--- src/rtl/fetch_req_scheduler.sv ---
// I-cache index-port sequencer for the IF stage: issues fetches, bounds in-flight
// requests, tags returns from cancelled paths and slots in CACHE maintenance ops.
module fetch_req_scheduler #(
    parameter int unsigned MAX_OUT = 2,
    parameter int unsigned CNT_W   = 2
) (
    input  logic       clk,
    input  logic       rst,
    input  logic       pcr_req_i,
    output logic       pcr_allowin_o,
    input  logic       cacheop_req_i,
    output logic       cacheop_ack_o,
    input  logic       op_done_i,
    output logic       inst_req_o,
    output logic       inst_op_o,
    input  logic       inst_index_ok_i,
    input  logic       inst_data_ok_i,
    input  logic       cancel_i,
    output logic       drop_o,
    output logic [1:0] state_o,
    output logic       err_o
);

    localparam logic [1:0] RUN    = 2'd0;
    localparam logic [1:0] FLUSH  = 2'd1;
    localparam logic [1:0] OPWAIT = 2'd2;
    localparam logic [1:0] OPBUSY = 2'd3;

    localparam logic [CNT_W-1:0] MAX_CNT = CNT_W'(MAX_OUT);

    logic [1:0]       state;
    logic [1:0]       state_nxt;
    logic [CNT_W-1:0] cnt;
    logic [CNT_W-1:0] cnt_nxt;
    logic [CNT_W-1:0] kcnt;
    logic [CNT_W-1:0] kcnt_nxt;
    logic             err;
    logic             req;
    logic             op;
    logic             acc;
    logic             dok;
    logic [1:0]       after_kill;

    always_comb begin
        req = 1'b0;
        op  = 1'b0;
        case (state)
            RUN: req = pcr_req_i & (cnt < MAX_CNT) & ~cancel_i & ~cacheop_req_i;
            OPWAIT: begin
                req = (cnt == '0);
                op  = (cnt == '0);
            end
            default: ;
        endcase
    end

    assign acc = req & inst_index_ok_i & ~op;
    assign dok = inst_data_ok_i & (cnt != '0);

    assign cnt_nxt = cnt + CNT_W'(acc) - CNT_W'(dok);

    // A cancel kills everything in flight after this cycle, including a same-cycle accept.
    always_comb begin
        kcnt_nxt = kcnt;
        if (cancel_i) begin
            kcnt_nxt = cnt_nxt;
        end else if (dok && (kcnt != '0)) begin
            kcnt_nxt = kcnt - CNT_W'(1);
        end
    end

    assign after_kill = (kcnt_nxt != '0) ? FLUSH : RUN;

    always_comb begin
        state_nxt = state;
        case (state)
            RUN: begin
                if (cancel_i) begin
                    state_nxt = after_kill;
                end else if (cacheop_req_i) begin
                    state_nxt = OPWAIT;
                end
            end
            FLUSH: state_nxt = after_kill;
            OPWAIT: begin
                if (cancel_i) begin
                    state_nxt = after_kill;
                end else if (req && inst_index_ok_i) begin
                    state_nxt = OPBUSY;
                end
            end
            OPBUSY: begin
                if (op_done_i) begin
                    state_nxt = after_kill;
                end
            end
            default: state_nxt = RUN;
        endcase
    end

    always_ff @(posedge clk or posedge rst) begin
        if (rst) begin
            state <= RUN;
            cnt   <= '0;
            kcnt  <= '0;
            err   <= 1'b0;
        end else begin
            state <= state_nxt;
            cnt   <= cnt_nxt;
            kcnt  <= kcnt_nxt;
            if (inst_data_ok_i && (cnt == '0)) begin
                err <= 1'b1;
            end
        end
    end

    assign inst_req_o    = req & ~rst;
    assign inst_op_o     = op & ~rst;
    assign pcr_allowin_o = acc & ~rst;
    assign drop_o        = inst_data_ok_i & ((kcnt != '0) | cancel_i) & ~rst;
    assign cacheop_ack_o = (state == OPBUSY) & op_done_i & ~rst;
    assign state_o       = state;
    assign err_o         = err;

endmodule

--- config.mk ---
export PLATFORM = ihp-sg13g2
export DESIGN_NAME = fetch_req_scheduler
export DESIGN_NICKNAME = d
export VERILOG_FILES = /design/src/rtl/fetch_req_scheduler.sv
export SDC_FILE = /design/constraint.sdc
export NUM_CORES = 1
export LEC_CHECK = 0
export BUFFER_PORTS_ARGS = -buffer_cell sg13g2_buf_4
export CORE_AREA = 24 24 87 90
export DETAILED_ROUTE_END_ITERATION = 10
export DIE_AREA = 0 0 111 114
export HOLD_SLACK_MARGIN = 0.06
export PLACE_DENSITY_LB_ADDON = 0.1
export SYNTH_ARGS = -nofsm -noshare
export SYNTH_HDL_FRONTEND = slang
export SYNTH_SLANG_ARGS = --single-unit
--- constraint.sdc ---
create_clock -name clk -period 0.8 [get_ports clk]
set_input_delay 0.04 -clock clk [delete_from_list [all_inputs] [get_ports clk]]
set_output_delay 0.04 -clock clk [all_outputs]
set_load 0.01 [all_outputs]
==> results of run 1 <==
registers in the layout, summed over array words and instances (netlist names):
register,flops
cnt,2
kcnt,2
state_o,2
err_o,1
path summary, 6_finish.rpt:
path,slack (ps),cells past startpoint,to
setup reg to reg,-130,6,cnt[0]
setup / recovery,-140,6,pcr_allowin_o
hold reg to reg,290,1,err_o
max in group asynchronous,480,3,kcnt[0]
hold / removal,90,3,state_o[0]
min in group asynchronous,130,2,state_o[1]
layout make-up:
cell class | instances | area, sq um
Clock buffer | 3 | 27.2
Clock inverter | 1 | 5.44
Fill cell | 260 | 2430
Inverter | 4 | 21.8
Multi-Input combinational cell | 42 | 483
Sequential cell | 7 | 350
Timing Repair Buffer | 46 | 488
what timing repair did:
action | in CTS | in global routing
setup buffers | 7 | 7
gates resized for setup | 11 | 6
endpoints found under the hold margin | 0 | 0
endpoints found under the setup margin | 9 | 9
pin swaps | 11 | 10
routing by layer:
metal	GRT usage [%]	part of all wire, %	up-vias	wire length, um
Metal1	-	-	293	-
Metal2	5.90	46	236	1020
Metal3	4.55	53	10	1170
Metal4	0	1.4	2	31
Metal5	0	0	-	0
kinds of logic (layout without fill, tap and decap cells):
| group | Yosys count | count (layout) |
|---|---|---|
| AOI/OAI and AO/OA | 12 | 12 |
| xor gates and xnor gates | 1 | 1 |
| DFF | 7 | 7 |
| muxes | 4 | 4 |
| buffers and inverters | 5 | 54 |
| and+or+nand+nor | 25 | 25 |
layout by cell type, fill, tap and decap left out, drive strengths merged:
cell	netlist	layout
or2	1	1
nor3	3	3
buf	1	49
nand3	1	1
nor2b	5	5
o21ai	5	5
and3	2	2
mux2	4	4
nand2	1	1
and4	1	1
nor2	6	6
inv	4	5
a21oi	4	4
a21o	2	2
a22oi	1	1
or3	1	1
nand4	2	2
and2	1	1
dfrbpq	7	7
xnor2	1	1
nand3b	1	1
power by group through the flow:
stage	registers [mW]	logic [mW]	clock network (mW)
final	0.745	0.802	0.170
after global placement	0.747	0.657	0
after floorplan	0.757	0.334	0
after global routing	0.760	0.887	0.187
after CTS	0.749	0.730	0.169
after detailed placement	0.749	0.647	0
synthesized netlist by cell type (all sizes together):
cell,instances,area share [%]
nand3b,1,1.5
o21ai,5,5.3
and2,1,1.1
nor2,6,5.9
and3,2,2.9
xnor2,1,1.7
a22oi,1,1.3
a21o,2,2.9
or3,1,1.5
and4,1,1.7
mux2,4,8.6
buf,1,5.3
nand2,1,0.84
inv,4,2.5
nand3,1,1.1
a21oi,4,4.2
nand4,2,2.5
dfrbpq,7,40
nor2b,5,5.3
nor3,3,3.2
or2,1,1.3
worst reg2reg max path, stage by stage, from the launching register on:
cell and delay, ps:
dfrbpq_2 210, buf_2 80, nor2_2 80, buf_1 90
mux2_1 160, mux2_1 120, xnor2_1 80
metrics by stage:
stage	TNS (ps)	cell area (sq um)	hold slack (ps)	util (%)
CTS	-679	1300	89.6	34.3
finish	-836	1380	90.2	36.2
detailed placement	-257	1180	255	31.1
global placement	-281	1180	259	31.1
floorplan	-67.3	875	107	-
global route	-1380	1380	92.0	36.2
==> metrics, run 1 <==
Clock Latency Late Sink=150 ps; drt drc=0; Worst Path Arrival=900 ps; H-tree depth reported by CTS=1; main combinational cell family by area after synthesis=simple AND/OR/NAND/NOR gates; Die Span Y=114 um; fraction of layout cells with a size suffix above 1=41.7%; crit share post-route=118%; Max IR drop VDD=6.50 mV; crit path cell chain=nor2_2 > buf_2 > nand3_1 > a21oi_2 > and3_1 > buf_8; synth unique cells=23; Clock Sinks=7; layout net count=112; Crit path largest cell delay=200 ps; initial antenna violation count=0; switch share=29.7%; Starting Density=22.7%; f_max=1060 MHz; RSZ-0062 raised after global routing=yes; violated checks=setup timing; Yosys Warn Count=1; vias in the first global route=606; worst setup margin=-142 ps; Antenna Cells=0; static leakage=159 nW; dpl hpwl=1.76 mm; Non-Filler Instances=103; delay-heaviest family, CP=simple AND/OR/NAND/NOR gates; final RePlAce weighted congestion=0.502; gr usage total=2.57%; hold buffers post-CTS=0; critical path type=flip-flop to primary output; Mean Syn Cell Area=16.0 sq um; crit path launch=state_o[0]; Overflow after GRT=0; worst-margin pin slew=157 ps; Iter 0 DRT Violations=25; switching pwr=0.510 mW; drt total wl=2.22 mm; endpoints failing setup=8; Row Count=16; result of the run=finished with violations; Root Driver=buf_2; Compound-Gate Fraction of Synth Area=13.7%; number of tapcells=0; CTS tree=built; CTS buffer count=3; worst slack, placed=-117 ps; CTS clk-pin slew, worst paths=50 ps; placed insts=86; 1st-pass router iterations=4; final hold vios=0; vias per inst=5.25; Mapped Nets=62; synthesized area=864 sq um; worst hold start=inst_index_ok_i; Top Ports=16; Tot Pwr=1.72 mW; RR Startpoint=cnt[1]; post-synthesis mux area share=8.61%; simple logic cell fraction of the synthesized area=28.6%; via count=541; Pins Over Slew Limit=0; ANT nets after route=0; clock skew=3.03 ps; Avg WL per Cell=21.6 um; Reg power frac=43.4%; pins over their fanout limit=0; MaxCap Viol Count=0; largest driver fanout on the critical path=3; Final min period=942 ps; FF+latch count, synth=7; share of the yosys chip area belonging to registers=39.7%; Pwr Density=1250 mW/mm^2; capturing element type of the critical path=primary output; Total Die Area=0.0127 sq mm; xor/xnor share of the synthesized area=1.68%; Core Box Area=0.00380 sq mm; worst rel slew slack=93.7%; Pint=1.21 mW; Buffers on Ports=15; wire length of the first global-routing pass=3.56 mm; CP bufs+invs=2; Slowest cell on crit path=dfrbpq_2; Clock power frac=9.9%; largest net degree at the start of global routing=9; die extent in x=111 um; Gate Count Post-Synth=54; Req. time, crit path=760 ps; synthesis-to-finish area growth=59.2%; clk buf depth=2; worst hold-check path type=input port to flip-flop; Gate power share=46.7%; nature of the critical path startpoint=flip-flop
Note: power is estimated with default switching activity, not from simulation.
==> inputs of run 2 (changes only) <==
- CTS_BUF_LIST: default -> sg13g2_buf_4 sg13g2_buf_8 sg13g2_buf_16
==> run 2 against run 1 <==
  * The flow still finishes with violations (setup timing)
  * Combinational power grew 4.9%
  * Routed wire length fell by 0.32%
  * Clock skew down 2.0 ps
  * Maximum frequency rose by 0.46%
  * Sequential share of layout area shrank 0.20 points
  * Largest cell class is now multi-input combinational cells
  * Largest power group unchanged
==> metrics, run 2 (same netlist as run 1, synthesis figures left out) <==
highest-count cells in the layout ignoring fill and taps=buf_1 (22), buf_4 (17), buf_2 (8), o21ai_1 (5), inv_1 (5); critical path type=flip-flop to primary output; final hold vios=0 (unchanged); Hold WS=83.5 ps (-6.70 ps); gr usage total=2.55% (-0.025 points); CTS buffer count=3 (unchanged); Avg WL per Cell=21.5 um (-0.32%); Pwr Density=1310 mW/mm^2 (+5.2%); Max IR drop VDD=6.52 mV (+0.26%); crit share post-route=117% (-0.54 points); commonest non-fill, non-tap cell in the layout=buf_1; CTS clk-pin slew, worst paths=40 ps (about the same); Finished Cell Area=0.00139 sq mm (+0.79%); initial antenna violation count=0 (unchanged); Req. time, crit path=760 ps (about the same); pins over their fanout limit=0 (unchanged); Total Die Area=0.0127 sq mm (unchanged); dpl hpwl=1.76 mm (unchanged); crit path launch=cnt[0]; ANT nets after route=0 (unchanged); Root Driver=buf_4; wl on Metal2=999 um (-1.7%); Non-Filler Instances=103 (unchanged); drt drc=0 (unchanged); vias per inst=5.24 (-0.18%); RR Startpoint=cnt[1]; die extent in x=111 um (unchanged); worst-margin pin slew=151 ps (-5.93 ps); clk buf depth=2 (unchanged); f_max=1070 MHz (+0.46%); capturing element type of the critical path=primary output; worst hold-check path type=input port to flip-flop; drt total wl=2.22 mm (-0.32%); MaxCap Viol Count=0 (unchanged); Starting Density=22.7% (unchanged); Final min period=938 ps (-4.34 ps); number of tapcells=0 (unchanged); switching pwr=0.515 mW (+1.0%); Top Layer Used=Metal4; 1st-pass router iterations=5 (+1); vias in the first global route=602 (-0.66%); layout net count=112 (unchanged); result of the run=finished with violations; Overflow after GRT=0 (unchanged); Pins Over Slew Limit=0 (unchanged); fraction of layout cells with a size suffix above 1=40.8% (-0.97 points); clock skew=0.993 ps (-2.04 ps); Gate power share=46.2% (-0.5 points); Clock power frac=12.7% (+2.8 points); WL Metal3=1.17 mm (-0.60%); Placed Area=0.00118 sq mm (unchanged); worst setup margin=-138 ps (+4.34 ps); Die Span Y=114 um (unchanged); Metal4 WL=48 um (+55%); RSZ-0062 raised after global routing=yes; static leakage=159 nW (-0.46%); switch share=28.3% (-1.4 points); via count=540 (-0.18%); Reg power frac=41.1% (-2.3 points); H-tree depth reported by CTS=1 (unchanged); Worst Path Arrival=900 ps (about the same); synthesis-to-finish area growth=60.5%; hold buffers post-CTS=0 (unchanged); worst rel slew slack=94.0% (+0.24 points); Top Ports=16 (unchanged); largest net degree at the start of global routing=9 (unchanged); worst hold start=inst_index_ok_i; endpoints failing setup=8 (unchanged); Clock Sinks=7 (unchanged); largest driver fanout on the critical path=3 (unchanged); Antenna Cells=0 (unchanged); Row Count=16 (unchanged); Iter 0 DRT Violations=23 (-8.0%); Clock Latency Late Sink=160 ps (about the same); placed insts=86 (unchanged); wire length of the first global-routing pass=3.53 mm (-1.0%); nature of the critical path startpoint=flip-flop; Core Box Area=0.00380 sq mm (unchanged); CTS tree=built; Buffers on Ports=15 (unchanged); violated checks=setup timing; Pint=1.31 mW (+8.1%); final RePlAce weighted congestion=0.502 (unchanged)
-- run 2: worst paths after layout --
kind | to | slack, ps | cells after the start
worst max-delay path | pcr_allowin_o | -140 | 6
worst min-delay path | state_o[0] | 80 | 3
worst max register to register | kcnt[0] | -100 | 5
worst min register to register | err_o | 290 | 1
max in group asynchronous | err_o | 490 | 3
min in group asynchronous | state_o[1] | 120 | 2
-- run 2: area by class of cell --
class,count,area (sq um)
clock inverter,1,5.44
timing repair buffer,46,483
multi-input combinational,42,483
clock buffer,3,43.5
inverter,4,21.8
sequential,7,350
fill,259,2420
-- run 2: repair_timing --
| item | 4_1_cts | 5_1_grt |
|---|---|---|
| setup buffers | 7 | 6 |
| endpoints found under the setup margin | 9 | 8 |
| resized for setup | 10 | 5 |
| pin swaps | 11 | 13 |
-- run 2: routing by layer --
| metal | track usage, % | vias up |
|---|---|---|
| Metal1 | - | 294 |
| Metal2 | 5.82 | 236 |
| Metal3 | 4.52 | 10 |
| Metal4 | 0 | 0 |
| Metal5 | 0 | - |
-- run 2: power by group through the flow --
stage / Combinational (mW) / Clock [mW] / Sequential, mW
after floorplan: 0.334 / 0 / 0.757
after global placement: 0.657 / 0 / 0.747
after detailed placement: 0.647 / 0 / 0.749
after CTS: 0.747 / 0.237 / 0.745
after global routing: 0.931 / 0.255 / 0.764
final: 0.841 / 0.232 / 0.749
-- run 2: per-stage QoR --
stage | utilization [%] | total power, mW | setup TNS, ps | setup slack, ps
3_3_place_gp | 31.1 | 1.40 | -281 | -138
4_1_cts | 34.4 | 1.73 | -714 | -164
6_report | 36.5 | 1.82 | -715 | -138
2_1_floorplan | - | 1.09 | -67.3 | -33.9
3_5_place_dp | 31.1 | 1.40 | -257 | -117
5_1_grt | 36.5 | 1.95 | -1240 | -200
-- run 2: critical path: stages, from the launching register on --
cell and delay (ps):
dfrbpq_2 200, buf_2 80, nor2_2 90, nand2_2 70, a21oi_2 80, and3_1 120
buf_4 90
==> inputs of run 3 (changes only) <==
--- a/config.mk
+++ b/config.mk
@@ -12,5 +12,5 @@
 export DIE_AREA = 0 0 111 114
 export HOLD_SLACK_MARGIN = 0.06
-export PLACE_DENSITY_LB_ADDON = 0.1
+export PLACE_DENSITY_LB_ADDON = 0.15
 export SYNTH_ARGS = -nofsm -noshare
 export SYNTH_HDL_FRONTEND = slang
==> constraint.sdc (replaced) <==
create_clock -name clk -period 0.8 [get_ports clk]
set_input_delay 0.12 -clock clk [delete_from_list [all_inputs] [get_ports clk]]
set_output_delay 0.12 -clock clk [all_outputs]
set_load 0.01 [all_outputs]
==> run 3 against run 2 <==
  * The flow still finishes with violations (setup timing)
  * Utilization down 1.1 points
  * Non-clock buffer count down 5
  * First-iteration DRC count fell by 87%
  * Clock skew increased by 0.72 ps
  * Total power fell by 4.4%
  * Global-route usage down 0.19 points
  * Critical path depth shrank 1
  * Largest cell class unchanged
  * Highest routed layer is now Metal3
==> metrics, run 3 (same netlist as run 1, synthesis figures left out) <==
commonest non-fill, non-tap cell in the layout=buf_1; hold buffers post-CTS=0 (unchanged); violated checks=setup timing; Final min period=953 ps (+15.2 ps); Clock power frac=13.3% (+0.6 points); Iter 0 DRT Violations=3 (-87%); Buffers on Ports=15 (unchanged); final hold vios=0 (unchanged); Root Driver=buf_4; Clock Latency Late Sink=160 ps (about the same); RSZ-0062 raised after global routing=yes; Die Span Y=114 um (unchanged); vias in the first global route=554 (-8.0%); dpl hpwl=1.68 mm (-4.9%); MaxCap Viol Count=0 (unchanged); gr usage total=2.36% (-0.19 points); Worst Path Arrival=830 ps (-70 ps); static leakage=161 nW (+1.6%); Top Ports=16 (unchanged); Reg power frac=43.4% (+2.3 points); Avg WL per Cell=21.4 um (-0.64%); Hold WS=153 ps (+69.4 ps); critical path type=flip-flop to primary output; Non-Filler Instances=98 (-4.9%); Pint=1.25 mW (-4.0%); Pwr Density=1290 mW/mm^2 (-1.5%); via count=512 (-5.2%); CTS clk-pin slew, worst paths=40 ps (about the same); drt drc=0 (unchanged); switch share=27.9% (-0.36 points); ANT nets after route=0 (unchanged); worst rel slew slack=94.1% (+0.11 points); H-tree depth reported by CTS=1 (unchanged); wire length of the first global-routing pass=3.23 mm (-8.6%); endpoints failing setup=9 (+1); f_max=1050 MHz (-1.6%); drt total wl=2.09 mm (-5.5%); clk buf depth=2 (unchanged); result of the run=finished with violations; Starting Density=22.7% (unchanged); CTS buffer count=3 (unchanged); capturing element type of the critical path=primary output; 1st-pass router iterations=3 (-2); number of tapcells=0 (unchanged); highest-count cells in the layout ignoring fill and taps=buf_1 (18), buf_4 (17), buf_2 (7); worst setup margin=-153 ps (-15.2 ps); clock skew=1.71 ps (+0.717 ps); Gate power share=43.3% (-2.9 points); fraction of layout cells with a size suffix above 1=41.8% (+1.1 points); vias per inst=5.22 (-0.35%); Antenna Cells=0 (unchanged); Max IR drop VDD=6.52 mV (about the same); crit share post-route=119% (+1.9 points); pins over their fanout limit=0 (unchanged); worst slack, placed=-110 ps (+7.28 ps); switching pwr=0.486 mW (-5.6%); CTS tree=built; Row Count=16 (unchanged); initial antenna violation count=0 (unchanged); Clock Sinks=7 (unchanged); nature of the critical path startpoint=flip-flop; worst hold-check path type=input port to flip-flop; Overflow after GRT=0 (unchanged); placed insts=87 (+1.2%); die extent in x=111 um (unchanged); final RePlAce weighted congestion=0.507 (+0.94%); Req. time, crit path=680 ps (-80 ps); largest net degree at the start of global routing=8 (-1); Total Die Area=0.0127 sq mm (unchanged); largest driver fanout on the critical path=3 (unchanged); synthesis-to-finish area growth=55.7%; Pins Over Slew Limit=0 (unchanged); worst-margin pin slew=149 ps (-2.68 ps); layout net count=107 (-4.5%); Core Box Area=0.00380 sq mm (unchanged)
## run 3: cell types whose count changed in the layout (fill, tap and decap cells not counted), sizes merged
cell / delta
buf: -5
## run 3: layer usage
layer / GRT usage (%) / routed length, um
Metal5: 0 / 0
Metal4: 0 / 0
Metal3: 4.01 / 1000
Metal2: 5.63 / 1090
## run 3: what timing repair did
| action | CTS | global route |
|---|---|---|
| endpoints found under the setup margin | 9 | 10 |
| pin swaps | 11 | 5 |
| resized for setup | 12 | 3 |
| setup buffers | 7 | 2 |
## run 3: worst paths after layout
kind                                       from            end  slack [ps]  cells past startpoint
worst max-delay path                 state_o[1]  pcr_allowin_o        -150                      5
worst min-delay path            inst_index_ok_i     state_o[0]         150                      3
worst max register to register           cnt[1]     state_o[0]        -120                      5
worst min register to register            err_o          err_o         290                      1
max in group asynchronous                   rst        kcnt[0]         440                      3
min in group asynchronous                   rst     state_o[1]         340                      3
## run 3: layout make-up
class | count | area (sq um)
clock buffer | 3 | 43.5
clock inverter | 1 | 5.44
fill | 257 | 2460
inverter | 4 | 21.8
multi-input combinational | 42 | 477
sequential | 7 | 352
timing repair buffer | 41 | 445
## run 3: critical path, cell delays in order (launching register included)
cell and delay [ps]:
dfrbpq_2 200, nor2b_2 120, nand2_2 60, a21oi_2 80
and3_1 120, buf_4 90
## run 3: stage by stage
| step | total power [mW] | cell area, sq um | util, % | TNS (ps) |
|---|---|---|---|---|
| after global routing | 1.86 | 1340 | 35.4 | -1290 |
| after CTS | 1.74 | 1330 | 34.9 | -727 |
| after detailed placement | 1.37 | 1190 | 31.4 | -501 |
| after floorplan | 1.09 | 876 | - | -95.7 |
| after global placement | 1.38 | 1190 | 31.4 | -474 |
| final | 1.74 | 1340 | 35.4 | -734 |
## run 3: power groups by stage
stage / Combinational (mW) / Clock [mW] / Sequential (mW)
global route: 0.846 / 0.252 / 0.766
floorplan: 0.334 / 0 / 0.760
detailed placement: 0.640 / 0 / 0.733
CTS: 0.753 / 0.237 / 0.749
global placement: 0.644 / 0 / 0.737
finish: 0.754 / 0.231 / 0.755
